### config.mk
export PLATFORM = ihp-sg13g2
export DESIGN_NAME = serial_add_sub
export DESIGN_NICKNAME = d
export VERILOG_FILES = /design/src/rtl/serial_add_sub_pkg.sv /design/src/rtl/full_adder_1b.sv /design/src/rtl/serial_add_sub.sv
export SDC_FILE = /design/constraint.sdc
export NUM_CORES = 1
export LEC_CHECK = 0
export ABC_AREA = 1
export ABC_CLOCK_PERIOD_IN_PS = 2400
export BUFFER_PORTS_ARGS = -buffer_cell sg13g2_buf_2
export CAP_MARGIN = 0
export CORE_UTILIZATION = 30
export CTS_CLUSTER_SIZE = 6
export DETAILED_ROUTE_END_ITERATION = 16
export PLACE_DENSITY = 0.51
export SKIP_LAST_GASP = 1
export SLEW_MARGIN = 30
export SYNTH_ARGS = -nofsm -noshare
export SYNTH_HDL_FRONTEND = slang
export SYNTH_SLANG_ARGS = --single-unit
### constraint.sdc
create_clock -name clk -period 2.4 [get_ports clk]
set_input_delay 0.6 -clock clk [delete_from_list [all_inputs] [get_ports clk]]
set_output_delay 0.6 -clock clk [all_outputs]
set_load 0.03 [all_outputs]
### src/rtl/serial_add_sub_pkg.sv
// Shared definitions for the bit-serial adder/subtractor.
//   state_t  : FSM state encoding (ST_IDLE, ST_SHIFT, ST_DONE)
//   MODE_ADD : mode input value selecting A+B+C_in
//   MODE_SUB : mode input value selecting A-B-C_in
package serial_add_sub_pkg;

  typedef enum logic [1:0] {
    ST_IDLE  = 2'd0,
    ST_SHIFT = 2'd1,
    ST_DONE  = 2'd2
  } state_t;

  localparam logic MODE_ADD = 1'b0;
  localparam logic MODE_SUB = 1'b1;

endpackage

### src/rtl/full_adder_1b.sv
// Single-bit full adder cell, the same cell style used by parallel_adder.
// Ports:
//   a, b   : operand bits
//   c_in   : carry in
//   s      : sum bit
//   c_out  : carry out
module full_adder_1b (
  input  logic a,
  input  logic b,
  input  logic c_in,
  output logic s,
  output logic c_out
);

  assign s     = a ^ b ^ c_in;
  assign c_out = (a & b) | (c_in & (a ^ b));

endmodule

### src/rtl/serial_add_sub.sv
// Bit-serial adder/subtractor: computes A+B+C_in or A-B-C_in one bit per
// clock, LSB first, through one full_adder_1b cell.
// Ports:
//   clk, rst   : rising-edge clock, asynchronous active-high reset
//   start      : request, honoured only in IDLE or DONE
//   mode       : 0 = add, 1 = subtract (C_in acts as borrow-in)
//   A, B, C_in : operands, captured on an accepted start
//   busy       : high while bits are being shifted
//   done       : one-cycle pulse when S/C_out/overflow are updated
//   S          : WIDTH-bit result (wraps modulo 2^WIDTH)
//   C_out      : carry-out (add) or borrow-out (sub)
//   overflow   : two's-complement signed overflow
module serial_add_sub
  import serial_add_sub_pkg::*;
#(
  parameter int WIDTH = 4
) (
  input  logic             clk,
  input  logic             rst,
  input  logic             start,
  input  logic             mode,
  input  logic [WIDTH-1:0] A,
  input  logic [WIDTH-1:0] B,
  input  logic             C_in,
  output logic             busy,
  output logic             done,
  output logic [WIDTH-1:0] S,
  output logic             C_out,
  output logic             overflow
);

  localparam int CW = $clog2(WIDTH) + 1;

  state_t           state;
  state_t           next_state;
  logic [WIDTH-1:0] op_a;
  logic [WIDTH-1:0] op_b;
  logic [WIDTH-1:0] result;
  logic [WIDTH-1:0] result_next;
  logic             carry;
  logic             mode_q;
  logic [CW-1:0]    bit_cnt;
  logic             fa_s;
  logic             fa_c;
  logic             accept;
  logic             last_bit;

  full_adder_1b u_fa (
    .a     (op_a[0]),
    .b     (op_b[0]),
    .c_in  (carry),
    .s     (fa_s),
    .c_out (fa_c)
  );

  assign accept   = start && ((state == ST_IDLE) || (state == ST_DONE));
  assign last_bit = (bit_cnt == CW'(WIDTH - 1));

  // New sum bit enters at the MSB so the result ends up LSB-aligned.
  assign result_next = (result >> 1) | (WIDTH'(fa_s) << (WIDTH - 1));

  assign busy = (state == ST_SHIFT);
  assign done = (state == ST_DONE);

  always_ff @(posedge clk or posedge rst) begin
    if (rst) begin
      state <= ST_IDLE;
    end else begin
      state <= next_state;
    end
  end

  always_comb begin
    next_state = state;
    case (state)
      ST_IDLE:  if (start) next_state = ST_SHIFT;
      ST_SHIFT: if (last_bit) next_state = ST_DONE;
      ST_DONE:  next_state = start ? ST_SHIFT : ST_IDLE;
      default:  next_state = ST_IDLE;
    endcase
  end

  // Subtraction is A + ~B + ~borrow; the inversion happens once at capture
  // so the shifting datapath is identical for both modes.
  always_ff @(posedge clk or posedge rst) begin
    if (rst) begin
      op_a     <= '0;
      op_b     <= '0;
      result   <= '0;
      carry    <= 1'b0;
      mode_q   <= MODE_ADD;
      bit_cnt  <= '0;
      S        <= '0;
      C_out    <= 1'b0;
      overflow <= 1'b0;
    end else if (accept) begin
      op_a    <= A;
      op_b    <= (mode == MODE_SUB) ? ~B : B;
      carry   <= (mode == MODE_SUB) ? ~C_in : C_in;
      mode_q  <= mode;
      bit_cnt <= '0;
    end else if (state == ST_SHIFT) begin
      result  <= result_next;
      op_a    <= op_a >> 1;
      op_b    <= op_b >> 1;
      carry   <= fa_c;
      bit_cnt <= bit_cnt + CW'(1);
      // On the last bit the carry register still holds the carry into the
      // MSB cell, so overflow is that XOR the final raw carry.
      if (last_bit) begin
        S        <= result_next;
        C_out    <= (mode_q == MODE_SUB) ? ~fa_c : fa_c;
        overflow <= carry ^ fa_c;
      end
    end
  end

endmodule

After elaboration in Yosys (flattened, before gate mapping)
Index checks and enable logic that the tools add are counted.
- add/sub/neg operators: 1
- equal/unequal tests: 5
- multiplexer cells: 15
- bitwise operators: 11
- reductions and logical operators: 7
- operator list (kind ; number):
    $mux W4 ; 5
    $mux W3 ; 2
    $pmux W2 S3 ; 1
    $mux W1 ; 5
    $mux W2 ; 2
    $not A4 Y4 ; 1
    $or A3 B4 Y4 ; 1
    $reduce_and A2 Y1 ; 2
    $add A3 B1 Y3 const B ; 1
    $eq A3 B2 Y1 const B ; 1
    $not A1 Y1 ; 3
    $reduce_and A3 Y1 ; 1
    $xor A1 B1 Y1 ; 3
    $and A1 B1 Y1 ; 2
    $eq A2 B1 Y1 const B ; 1
    $eq A2 B2 Y1 const B ; 1
    $logic_not A2 Y1 ; 1
    $ne A2 B1 Y1 const B ; 1
    $ne A2 B2 Y1 const B ; 1
    $reduce_bool A2 Y1 ; 1
    $logic_and A1 B1 Y1 ; 1
    $logic_or A1 B1 Y1 ; 1
    $or A1 B1 Y1 ; 1
- flip-flop bits (word level): 25

Depth between registers and ports, before layout
Gate-level depths: netlist of run 1.
- word-level depth: 5
- gate-level depth with buffers: 7

Cells and area by module
Synthesis of run 1 repeated with hierarchy kept, for this count alone.
- cells, all modules: 138
- area total of the unflattened synthesis: 2173.6 sq um
- modules (own cells, without submodules) (module ; instances ; cells each ; area an instance (sq um) ; seq. area each (sq um)):
    serial_add_sub ; 1 ; 127 ; 2084.7 ; 1175.7
    full_adder_1b ; 1 ; 11 ; 88.9 ; 0.0

Worst setup path after synthesis of run 1
OpenSTA, ideal clock, no wires.
- path type: in2reg
- start point: in mode
- end point: reg op_b[0]
- arrival time: 983 ps
- required time: 2271 ps
- setup slack: 1288 ps
- cell stages on the path: 4
- path buffers: 1
- cells stage by stage: buf_1 xor2_1 nor2_1 o21ai_1
- word-level cells in the longest chain between the ends: 2
- RTL lines (element ; line ; text):
    from (decl) ; serial_add_sub.sv:21 ; input logic mode,
    $mux W4 ; serial_add_sub.sv:98 ; op_b <= (mode == MODE_SUB) ? ~B : B;
    $mux W4 ; serial_add_sub.sv:96 ; end else if (accept) begin
    to (signal assigned) ; serial_add_sub.sv:98 ;
    to (signal assigned) ; serial_add_sub.sv:105 ; op_b <= op_b >> 1;
    to (decl) ; serial_add_sub.sv:37 ; logic [WIDTH-1:0] op_b;
Every way passes these cells.
A chain may end at the register's enable or synchronous reset.

Worst setup path after layout of run 1
- start point: reg state[0]
- end point: out busy
- word-level cells in the longest chain between the ends: 1
- RTL lines (element ; line ; text):
    from (decl) ; serial_add_sub.sv:34 ; state_t state;
    from (signal assigned) ; serial_add_sub.sv:69 ; state <= next_state;
    $eq A2 B1 Y1 ; serial_add_sub.sv:62 ; assign busy = (state == ST_SHIFT);
    to (decl) ; serial_add_sub.sv:25 ; output logic busy,
Every way passes these cells.

==> flow_summary.ini, run 1 <==
[clock_network]
postCtsHoldBufs = 0
cts_made_buffers = 5
cts_buffer_depth = 2
clock_latency_ns = 0.19
cts_tree = done
postCtsSetupBuffers = 0
cts.sinks = 24
htreeDepth = 2
path_clk_slew_ns = 0.04
cts-root-buf = buf_4
cts_resized = 0

[setup_path]
critPathKind = flop to output pin
cp-startpoint = state[0]
startpoint_type = flop
cp.arrival_ns = 0.70
slowest_delay_ns = 0.25
crit_required_ns = 1.80
worstPathCellList = inv_4 -> nor2_2 -> buf_2
reg2reg_from = state[0]
crit_fanout = 4
path_buf_inv = 2
crit_path_end_kind = output pin
cp_slowest_cell = dfrbpq_1
cp_top_family = flip-flops

[outcome]
outcome = complete, no violations

[global_routing]
grt_first_pass_wirelength_um = 5670
grt_pass1_vias = 940
antenna_found_initial = 0
grt_overflow = 0
grt.total_usage_pct = 3.72
grt_max_degree = 9

[logic_synthesis]
synth_seq_cells = 24
postSynthAreaPerCell_um2 = 16.1
synthCells = 126
yosysWarningCount = 1
syn-num-nets = 139
seq_area_frac_synth_pct = 58.0
synth_cell_types = 18
netlist_area_um2 = 2030

[timing]
timing.hold.ws_ns = 0.293
hold_viol_final = 0
fmax_mhz = 769
slew_violations = 0
tightest_slew_ns = 0.285
setup_violations = 0
rsz0062_at_grt = false
fin_tns_setup_ns = 0
fin_crit_sh_pct = 54.2
slew_headroom_pct = 88.6
drv_fanout = 0
skew_ns = 0.00221
finalCriticalPeriod_ns = 1.30

[floorplan]
die_area_um2 = 13700
core_um2 = 6480
tapCellCount = 0
start_util_pct = 31.3
dieHeight_um = 117
num_io_pins = 21
rows = 21
die_width_um = 117

[finish]
final_area_um2 = 2290
final_nets = 169
diodes = 0
drive_gt1_share_pct = 20.1
syn_to_final_growth_pct = 12.8

[detailed_routing]
drc_errors = 0
ant_nets = 0
dr.pass1.iters = 2
wirelength_um = 3350
routedWlPerCell_um = 21.8
drt-initial-drc-count = 28
via_count = 850
vias_per_cell = 5.52

[power_and_ir_drop]
p_switching_mw = 0.436
peakVddDrop_mv = 16.7
p_seq_share_pct = 59.0
leakagePower_nw = 267
power_mw = 1.47
power.internal_mw = 1.03
comb_power_share_pct = 30.3
p_clk_share_pct = 10.7
powerDensity_nw_per_um2 = 642
swShare_pct = 29.7

[placed_design]
hpwlAfterDp_um = 2650
io_buffers = 20
place_area_um2 = 2210
place.gp.congestion = 0.507

[hold_path]
min-delay-path-class = flop to flop
min_from = op_b[2]

[run]
maxCapViolCount = 0
## flip-flops by register name (all words and copies together) (netlist names)
register / count
bit_cnt: 3
state: 2
result: 3
op_a: 4
op_b: 4
C_out: 1
overflow: 1
carry: 1
mode_q: 1
S: 4
## metal layers
layer	part of all wire, %	wire length [um]	global-route usage [%]	vias to the layer above
Metal1	-	-	-	473
Metal2	52	1750	8.72	377
Metal3	48	1600	6.42	0
Metal4	0	0	0	0
Metal5	0	0	0	-
## placed cells by master (no fill, tap or decap)
cell / Yosys / routed
a21oi_1: 11 / 11
a22oi_1: 1 / 1
buf_1: 2 / 6
buf_2: 0 / 20
buf_4: 0 / 5
dfrbpq_1: 24 / 24
inv_1: 13 / 13
inv_2: 1 / 1
inv_4: 1 / 1
nand2_1: 29 / 29
nand2_2: 2 / 2
nand3_1: 2 / 2
nor2_1: 15 / 15
nor2_2: 2 / 2
nor2b_1: 1 / 1
nor3_1: 1 / 1
o21ai_1: 14 / 14
xnor2_1: 3 / 3
xor2_1: 3 / 3
## Yosys cell counts
| master | n | share of area [%] |
|---|---|---|
| inv_2 | 1 | 0.36 |
| inv_1 | 13 | 3.5 |
| nand2_1 | 29 | 10 |
| xnor2_1 | 3 | 2.1 |
| a21oi_1 | 11 | 4.9 |
| nand2_2 | 2 | 1.1 |
| o21ai_1 | 14 | 6.3 |
| xor2_1 | 3 | 2.1 |
| nand3_1 | 2 | 0.90 |
| nor2b_1 | 1 | 0.45 |
| nor2_2 | 2 | 1.1 |
| buf_8 | 1 | 1.2 |
| nor3_1 | 1 | 0.45 |
| nor2_1 | 15 | 5.4 |
| dfrbpq_1 | 24 | 58 |
| buf_1 | 2 | 0.72 |
| inv_4 | 1 | 0.54 |
| a22oi_1 | 1 | 0.54 |
## cells by family after synthesis
family                 count (synthesis)  share of synthesized area, %
AND/OR/NAND/NOR                       52                          19.7
buffers and inverters                 18                          6.27
XOR/XNOR                               6                          4.30
flip-flops                            24                          58.0
AO/OA/AOI/OAI                         26                          11.7
## power groups by stage
stage	Clock (mW)	Combinational, mW	Sequential (mW)
global route	0.178	0.513	0.881
detailed placement	0	0.451	0.874
finish	0.158	0.444	0.866
global placement	0	0.448	0.875
CTS	0.163	0.453	0.868
floorplan	0	0.282	0.902
## cell type report
class                           count  area, um2
Multi-Input combinational cell     84        724
Timing Repair Buffer               26        225
Clock buffer                        5       72.6
Fill cell                         438       4190
Inverter                           15       88.9
Sequential cell                    24       1180
## metrics by stage
| step | utilization (%) | setup WS (ns) | instances |
|---|---|---|---|
| 2_1_floorplan | - | 1.18 | 126 |
| 3_3_place_gp | 34.2 | 1.00 | 149 |
| 3_5_place_dp | 34.2 | 0.987 | 149 |
| 4_1_cts | 35.3 | 1.08 | 154 |
| 5_1_grt | 35.3 | 1.05 | 154 |
| 6_report | 35.3 | 1.10 | 154 |
## worst reg2reg max path: stages, from the launching register on
cell and delay (ns):
dfrbpq_1 0.25, inv_4 0.05, nor2_2 0.08, nand2_2 0.07
nor2_2 0.10, buf_1 0.18, nand2_1 0.08, o21ai_1 0.04
## worst paths after layout
path	end	slack (ns)	depth (start not counted)
max in group asynchronous	mode_q	1.20	4
min in group asynchronous	S[1]	0.74	2
setup / recovery	busy	1.10	3
setup reg to reg	S[0]	1.43	7
hold / removal	op_b[2]	0.29	2
hold reg to reg	op_b[2]	0.29	2
Power figures use the tool's default switching activity.
==> inputs of run 2 (changes only) <==
Settings changed: ABC_CLOCK_PERIOD_IN_PS 2400 to 1300.
Clock period 2.4 ns to 1.3 ns, I/O delays scaled along.
==> flow_summary.ini, run 2 (synthesis results as in run 1) <==
[timing]
fmax_mhz = 936
rsz0062_at_grt = false
fin_tns_setup_ns = 0
slew_headroom_pct = 89.0
finalCriticalPeriod_ns = 1.07
drv_fanout = 0
hold_viol_final = 0
tightest_slew_ns = 0.276
fin_crit_sh_pct = 82.2
setup_violations = 0
skew_ns = 0.00407
slew_violations = 0
timing.hold.ws_ns = 0.294

[global_routing]
grt_first_pass_wirelength_um = 5480
grt.total_usage_pct = 3.66
grt_max_degree = 9
antenna_found_initial = 0
grt_overflow = 0
grt_pass1_vias = 921

[power_and_ir_drop]
peakVddDrop_mv = 12.7
leakagePower_nw = 267
power_mw = 2.71
powerDensity_nw_per_um2 = 1180

[hold_path]
min-delay-path-class = flop to flop
holdPathStages = 2
min_from = C_out
min_to = C_out

[detailed_routing]
wl_metal3_um = 1580
route.layer.metal2.wl_um = 1700
dr.pass1.iters = 4
routedWlPerCell_um = 21.8
drt-initial-drc-count = 28
vias_per_cell = 5.55
ant_nets = 0
drc_errors = 0
via_count = 861
wirelength_um = 3370
routed-wl-metal4_um = 96

[setup_path]
crit_fanout = 4
startpoint_type = flop
path_buf_inv = 2
cp_top_family = flip-flops
critPathKind = flop to output pin
reg2reg_from = state[0]
cp.depth = 3
cp_slowest_cell = dfrbpq_1
rrSetupSlack_ns = 0.31
slowest_delay_ns = 0.24
crit_required_ns = 0.98
worstPathCellList = inv_4 -> nor2_2 -> buf_2
reg2reg_to = S[0]
cp.arrival_ns = 0.74
crit_path_end_kind = output pin
r2r.worst_path.cells = 7

[floorplan]
dieHeight_um = 117
tapCellCount = 0
die_width_um = 117
start_util_pct = 31.3
rows = 21
num_io_pins = 21
die_area_um2 = 13700
core_um2 = 6480

[clock_network]
cts_buffer_depth = 2
htreeDepth = 2
postCtsHoldBufs = 0
cts.sinks = 24
path_clk_slew_ns = 0.05
cts-root-buf = buf_4
clock_latency_ns = 0.19
postCtsSetupBuffers = 0
cts_tree = done
cts_resized = 0
cts_made_buffers = 5

[placed_design]
place_area_um2 = 2220
io_buffers = 20
hpwlAfterDp_um = 2690
place_inst = 150
place.gp.congestion = 0.506

[run]
maxCapViolCount = 0

[finish]
mostFrequentLayoutCells = 29 x nand2_1, 24 x dfrbpq_1, 20 x buf_2
fin_cells = 155
diodes = 0
final_area_um2 = 2290
largest_registers = S x4, op_a x4, op_b x4
drive_gt1_share_pct = 20.0
final_common_cell = nand2_1
final_nets = 170
syn_to_final_growth_pct = 13.2

[outcome]
outcome = complete, no violations
-- run 2: cell count changes in the layout (fill, tap and decap cells not counted), sizes merged --
cell	before	now
buf	31	32
-- run 2: power breakdown --
part | switching, mW | internal, mW
Combinational | 0.523 | 0.286
Clock | 0.156 | 0.142
Sequential | 0.125 | 1.48
Total | 0.805 | 1.91
-- run 2: metrics by stage --
step           util (%)  setup WS [ns]
3_5_place_dp       34.3          0.297
3_3_place_gp       34.3          0.323
4_1_cts            35.4          0.213
2_1_floorplan         -          0.340
6_report           35.4          0.232
5_1_grt            35.4          0.162
-- run 2: metal layers --
metal | global-route usage, % | part of all wire, % | up-vias
Metal1 | - | - | 474
Metal2 | 8.45 | 50 | 379
Metal3 | 6.14 | 47 | 8
Metal4 | 0.382 | 2.8 | 0
Metal5 | 0 | 0 | -
-- run 2: how the worst max path moves through the flow --
stage | slack (ns) | to | start
3_3_place_gp | 0.32 | S[0] | state[0]
5_1_grt | 0.16 | busy | state[0]
6_report | 0.23 | busy | state[0]
3_5_place_dp | 0.30 | carry | start
2_1_floorplan | 0.34 | C_out | state[0]
4_1_cts | 0.21 | busy | state[0]
-- run 2: worst reg2reg max path: cells and delay by family, from the launching register on --
kind,cells,stage delay [ns]
AOI/OAI and AO/OA,1,0.04
and+or+nand+nor,4,0.36
DFF,1,0.24
buffers and inverters,2,0.21
-- run 2: cell type report --
type                       instances  area (um2)
clock buffer                       5        72.6
fill                             438        4180
inverter                          15        88.9
multi-input combinational         84         724
sequential                        24        1180
timing repair buffer              27         232
==> inputs of run 3 (changes only) <==
Settings changed: ABC_CLOCK_PERIOD_IN_PS 1300 to 900, PLACE_DENSITY 0.51 to 0.52.
Clock period 1.3 ns to 0.9 ns, I/O delays scaled along.
==> flow_summary.ini, run 3 (synthesis results as in run 1) <==
[floorplan]
die_width_um = 117
num_io_pins = 21
start_util_pct = 31.3
core_um2 = 6480
tapCellCount = 0
rows = 21
dieHeight_um = 117
die_area_um2 = 13700

[detailed_routing]
drc_errors = 0
dr.pass1.iters = 4
via_count = 900
routed-wl-metal4_um = 50
drt-initial-drc-count = 60
wirelength_um = 3580
ant_nets = 0
route.layer.metal2.wl_um = 1880
wl_metal3_um = 1650
vias_per_cell = 5.33
routedWlPerCell_um = 21.2

[clock_network]
postCtsHoldBufs = 0
cts.sinks = 24
cts_buffer_depth = 2
cts_made_buffers = 5
clock_latency_ns = 0.19
cts-root-buf = buf_4
cts_tree = done
path_clk_slew_ns = 0.05
htreeDepth = 2

[global_routing]
grt_first_pass_wirelength_um = 5750
grt.total_usage_pct = 3.81
grt_overflow = 0
grt_max_degree = 9
antenna_found_initial = 0
grt_pass1_vias = 943

[setup_path]
r2r.worst_path.cells = 8
reg2reg_from = state[0]
crit_required_ns = 0.67
crit_path_end_kind = output pin
critPathKind = flop to output pin
crit_fanout = 2
reg2reg_to = C_out
cp.arrival_ns = 0.65
worstPathCellList = inv_4 -> nor2_2 -> buf_8 -> buf_16
cp_top_family = flip-flops
cp.depth = 4
path_buf_inv = 3
rrSetupSlack_ns = 0.03
startpoint_type = flop
cp_slowest_cell = dfrbpq_2
slowest_delay_ns = 0.21

[timing]
skew_ns = 0.00140
finalCriticalPeriod_ns = 0.880
drv_fanout = 0
rsz0062_at_grt = true
timing.hold.ws_ns = 0.199
hold_viol_final = 0
tightest_slew_ns = 0.214
slew_violations = 0
layout_setup_ws_ns = 0.0204
setup_violations = 0
fin_crit_sh_pct = 97.7
fmax_mhz = 1140
fin_tns_setup_ns = 0
slew_headroom_pct = 91.5

[run]
maxCapViolCount = 0

[finish]
largest_registers = S x4, op_a x4, op_b x4
syn_to_final_growth_pct = 24.5
final_common_cell = nand2_1
mostFrequentLayoutCells = 28 x nand2_1, 26 x buf_2, 23 x dfrbpq_1
diodes = 0
drive_gt1_share_pct = 29.0
fin_cells = 169
final_nets = 181

[power_and_ir_drop]
power.internal_mw = 3.06
powerDensity_nw_per_um2 = 1710
p_switching_mw = 1.27
p_seq_share_pct = 53.6
peakVddDrop_mv = 9.34
swShare_pct = 29.4
comb_power_share_pct = 35.6
leakagePower_nw = 258
p_clk_share_pct = 10.8

[placed_design]
place.gp.congestion = 0.491
hpwlAfterDp_um = 2760
dp_slack_ns = 0.0243
io_buffers = 20
place_inst = 156

[hold_path]
holdPathStages = 3
min_to = op_a[3]
min_from = A[3]
min-delay-path-class = primary input to flop

[outcome]
outcome = complete, no violations
-- run 3: power by group through the flow --
stage	clock, mW	combinational [mW]	sequential [mW]
2_1_floorplan	0	0.756	2.41
3_3_place_gp	0	1.25	2.33
3_5_place_dp	0	1.27	2.34
4_1_cts	0.486	1.40	2.31
5_1_grt	0.520	1.73	2.36
6_report	0.469	1.54	2.32
-- run 3: through the flow --
stage          total power [mW]  utilization, %  area [um2]
6_report                   4.33            39.0        2520
2_1_floorplan              3.17               -        2030
3_5_place_dp               3.61            35.2        2280
4_1_cts                    4.20            37.4        2420
3_3_place_gp               3.57            35.2        2280
5_1_grt                    4.61            39.0        2520
-- run 3: layout make-up --
class | instances | area (um2)
multi-input combinational | 84 | 753
clock buffer | 8 | 94.3
inverter | 15 | 88.9
sequential | 24 | 1180
timing repair buffer | 38 | 410
fill | 431 | 3950
-- run 3: repair_timing --
item,in CTS,in global routing
gates cloned,0,0
gates resized for setup,4,16
setup buffers,3,2
setup endpoints to repair,1,13
pin swaps,1,2
-- run 3: worst max path at each step --
| stage | start | end |
|---|---|---|
| final | state[0] | busy |
| after global routing | state[0] | C_out |
| after CTS | state[0] | done |
| after detailed placement | start | op_b[2] |
| after global placement | start | op_b[2] |
| after floorplan | state[0] | C_out |
-- run 3: metal layers --
| metal | track usage, % | part of all wire (%) |
|---|---|---|
| Metal3 | 6.50 | 46 |
| Metal2 | 9.04 | 52 |
| Metal4 | 0 | 1.4 |
| Metal5 | 0 | 0 |
-- run 3: worst register-to-register path, stage by stage, from the launching register on --
cell      delay (ns)
dfrbpq_2        0.21
inv_4           0.03
nor2_2          0.07
buf_1           0.09
nand2_2         0.06
nor2_2          0.09
buf_2           0.10
nand3_1         0.07
nand2_1         0.04
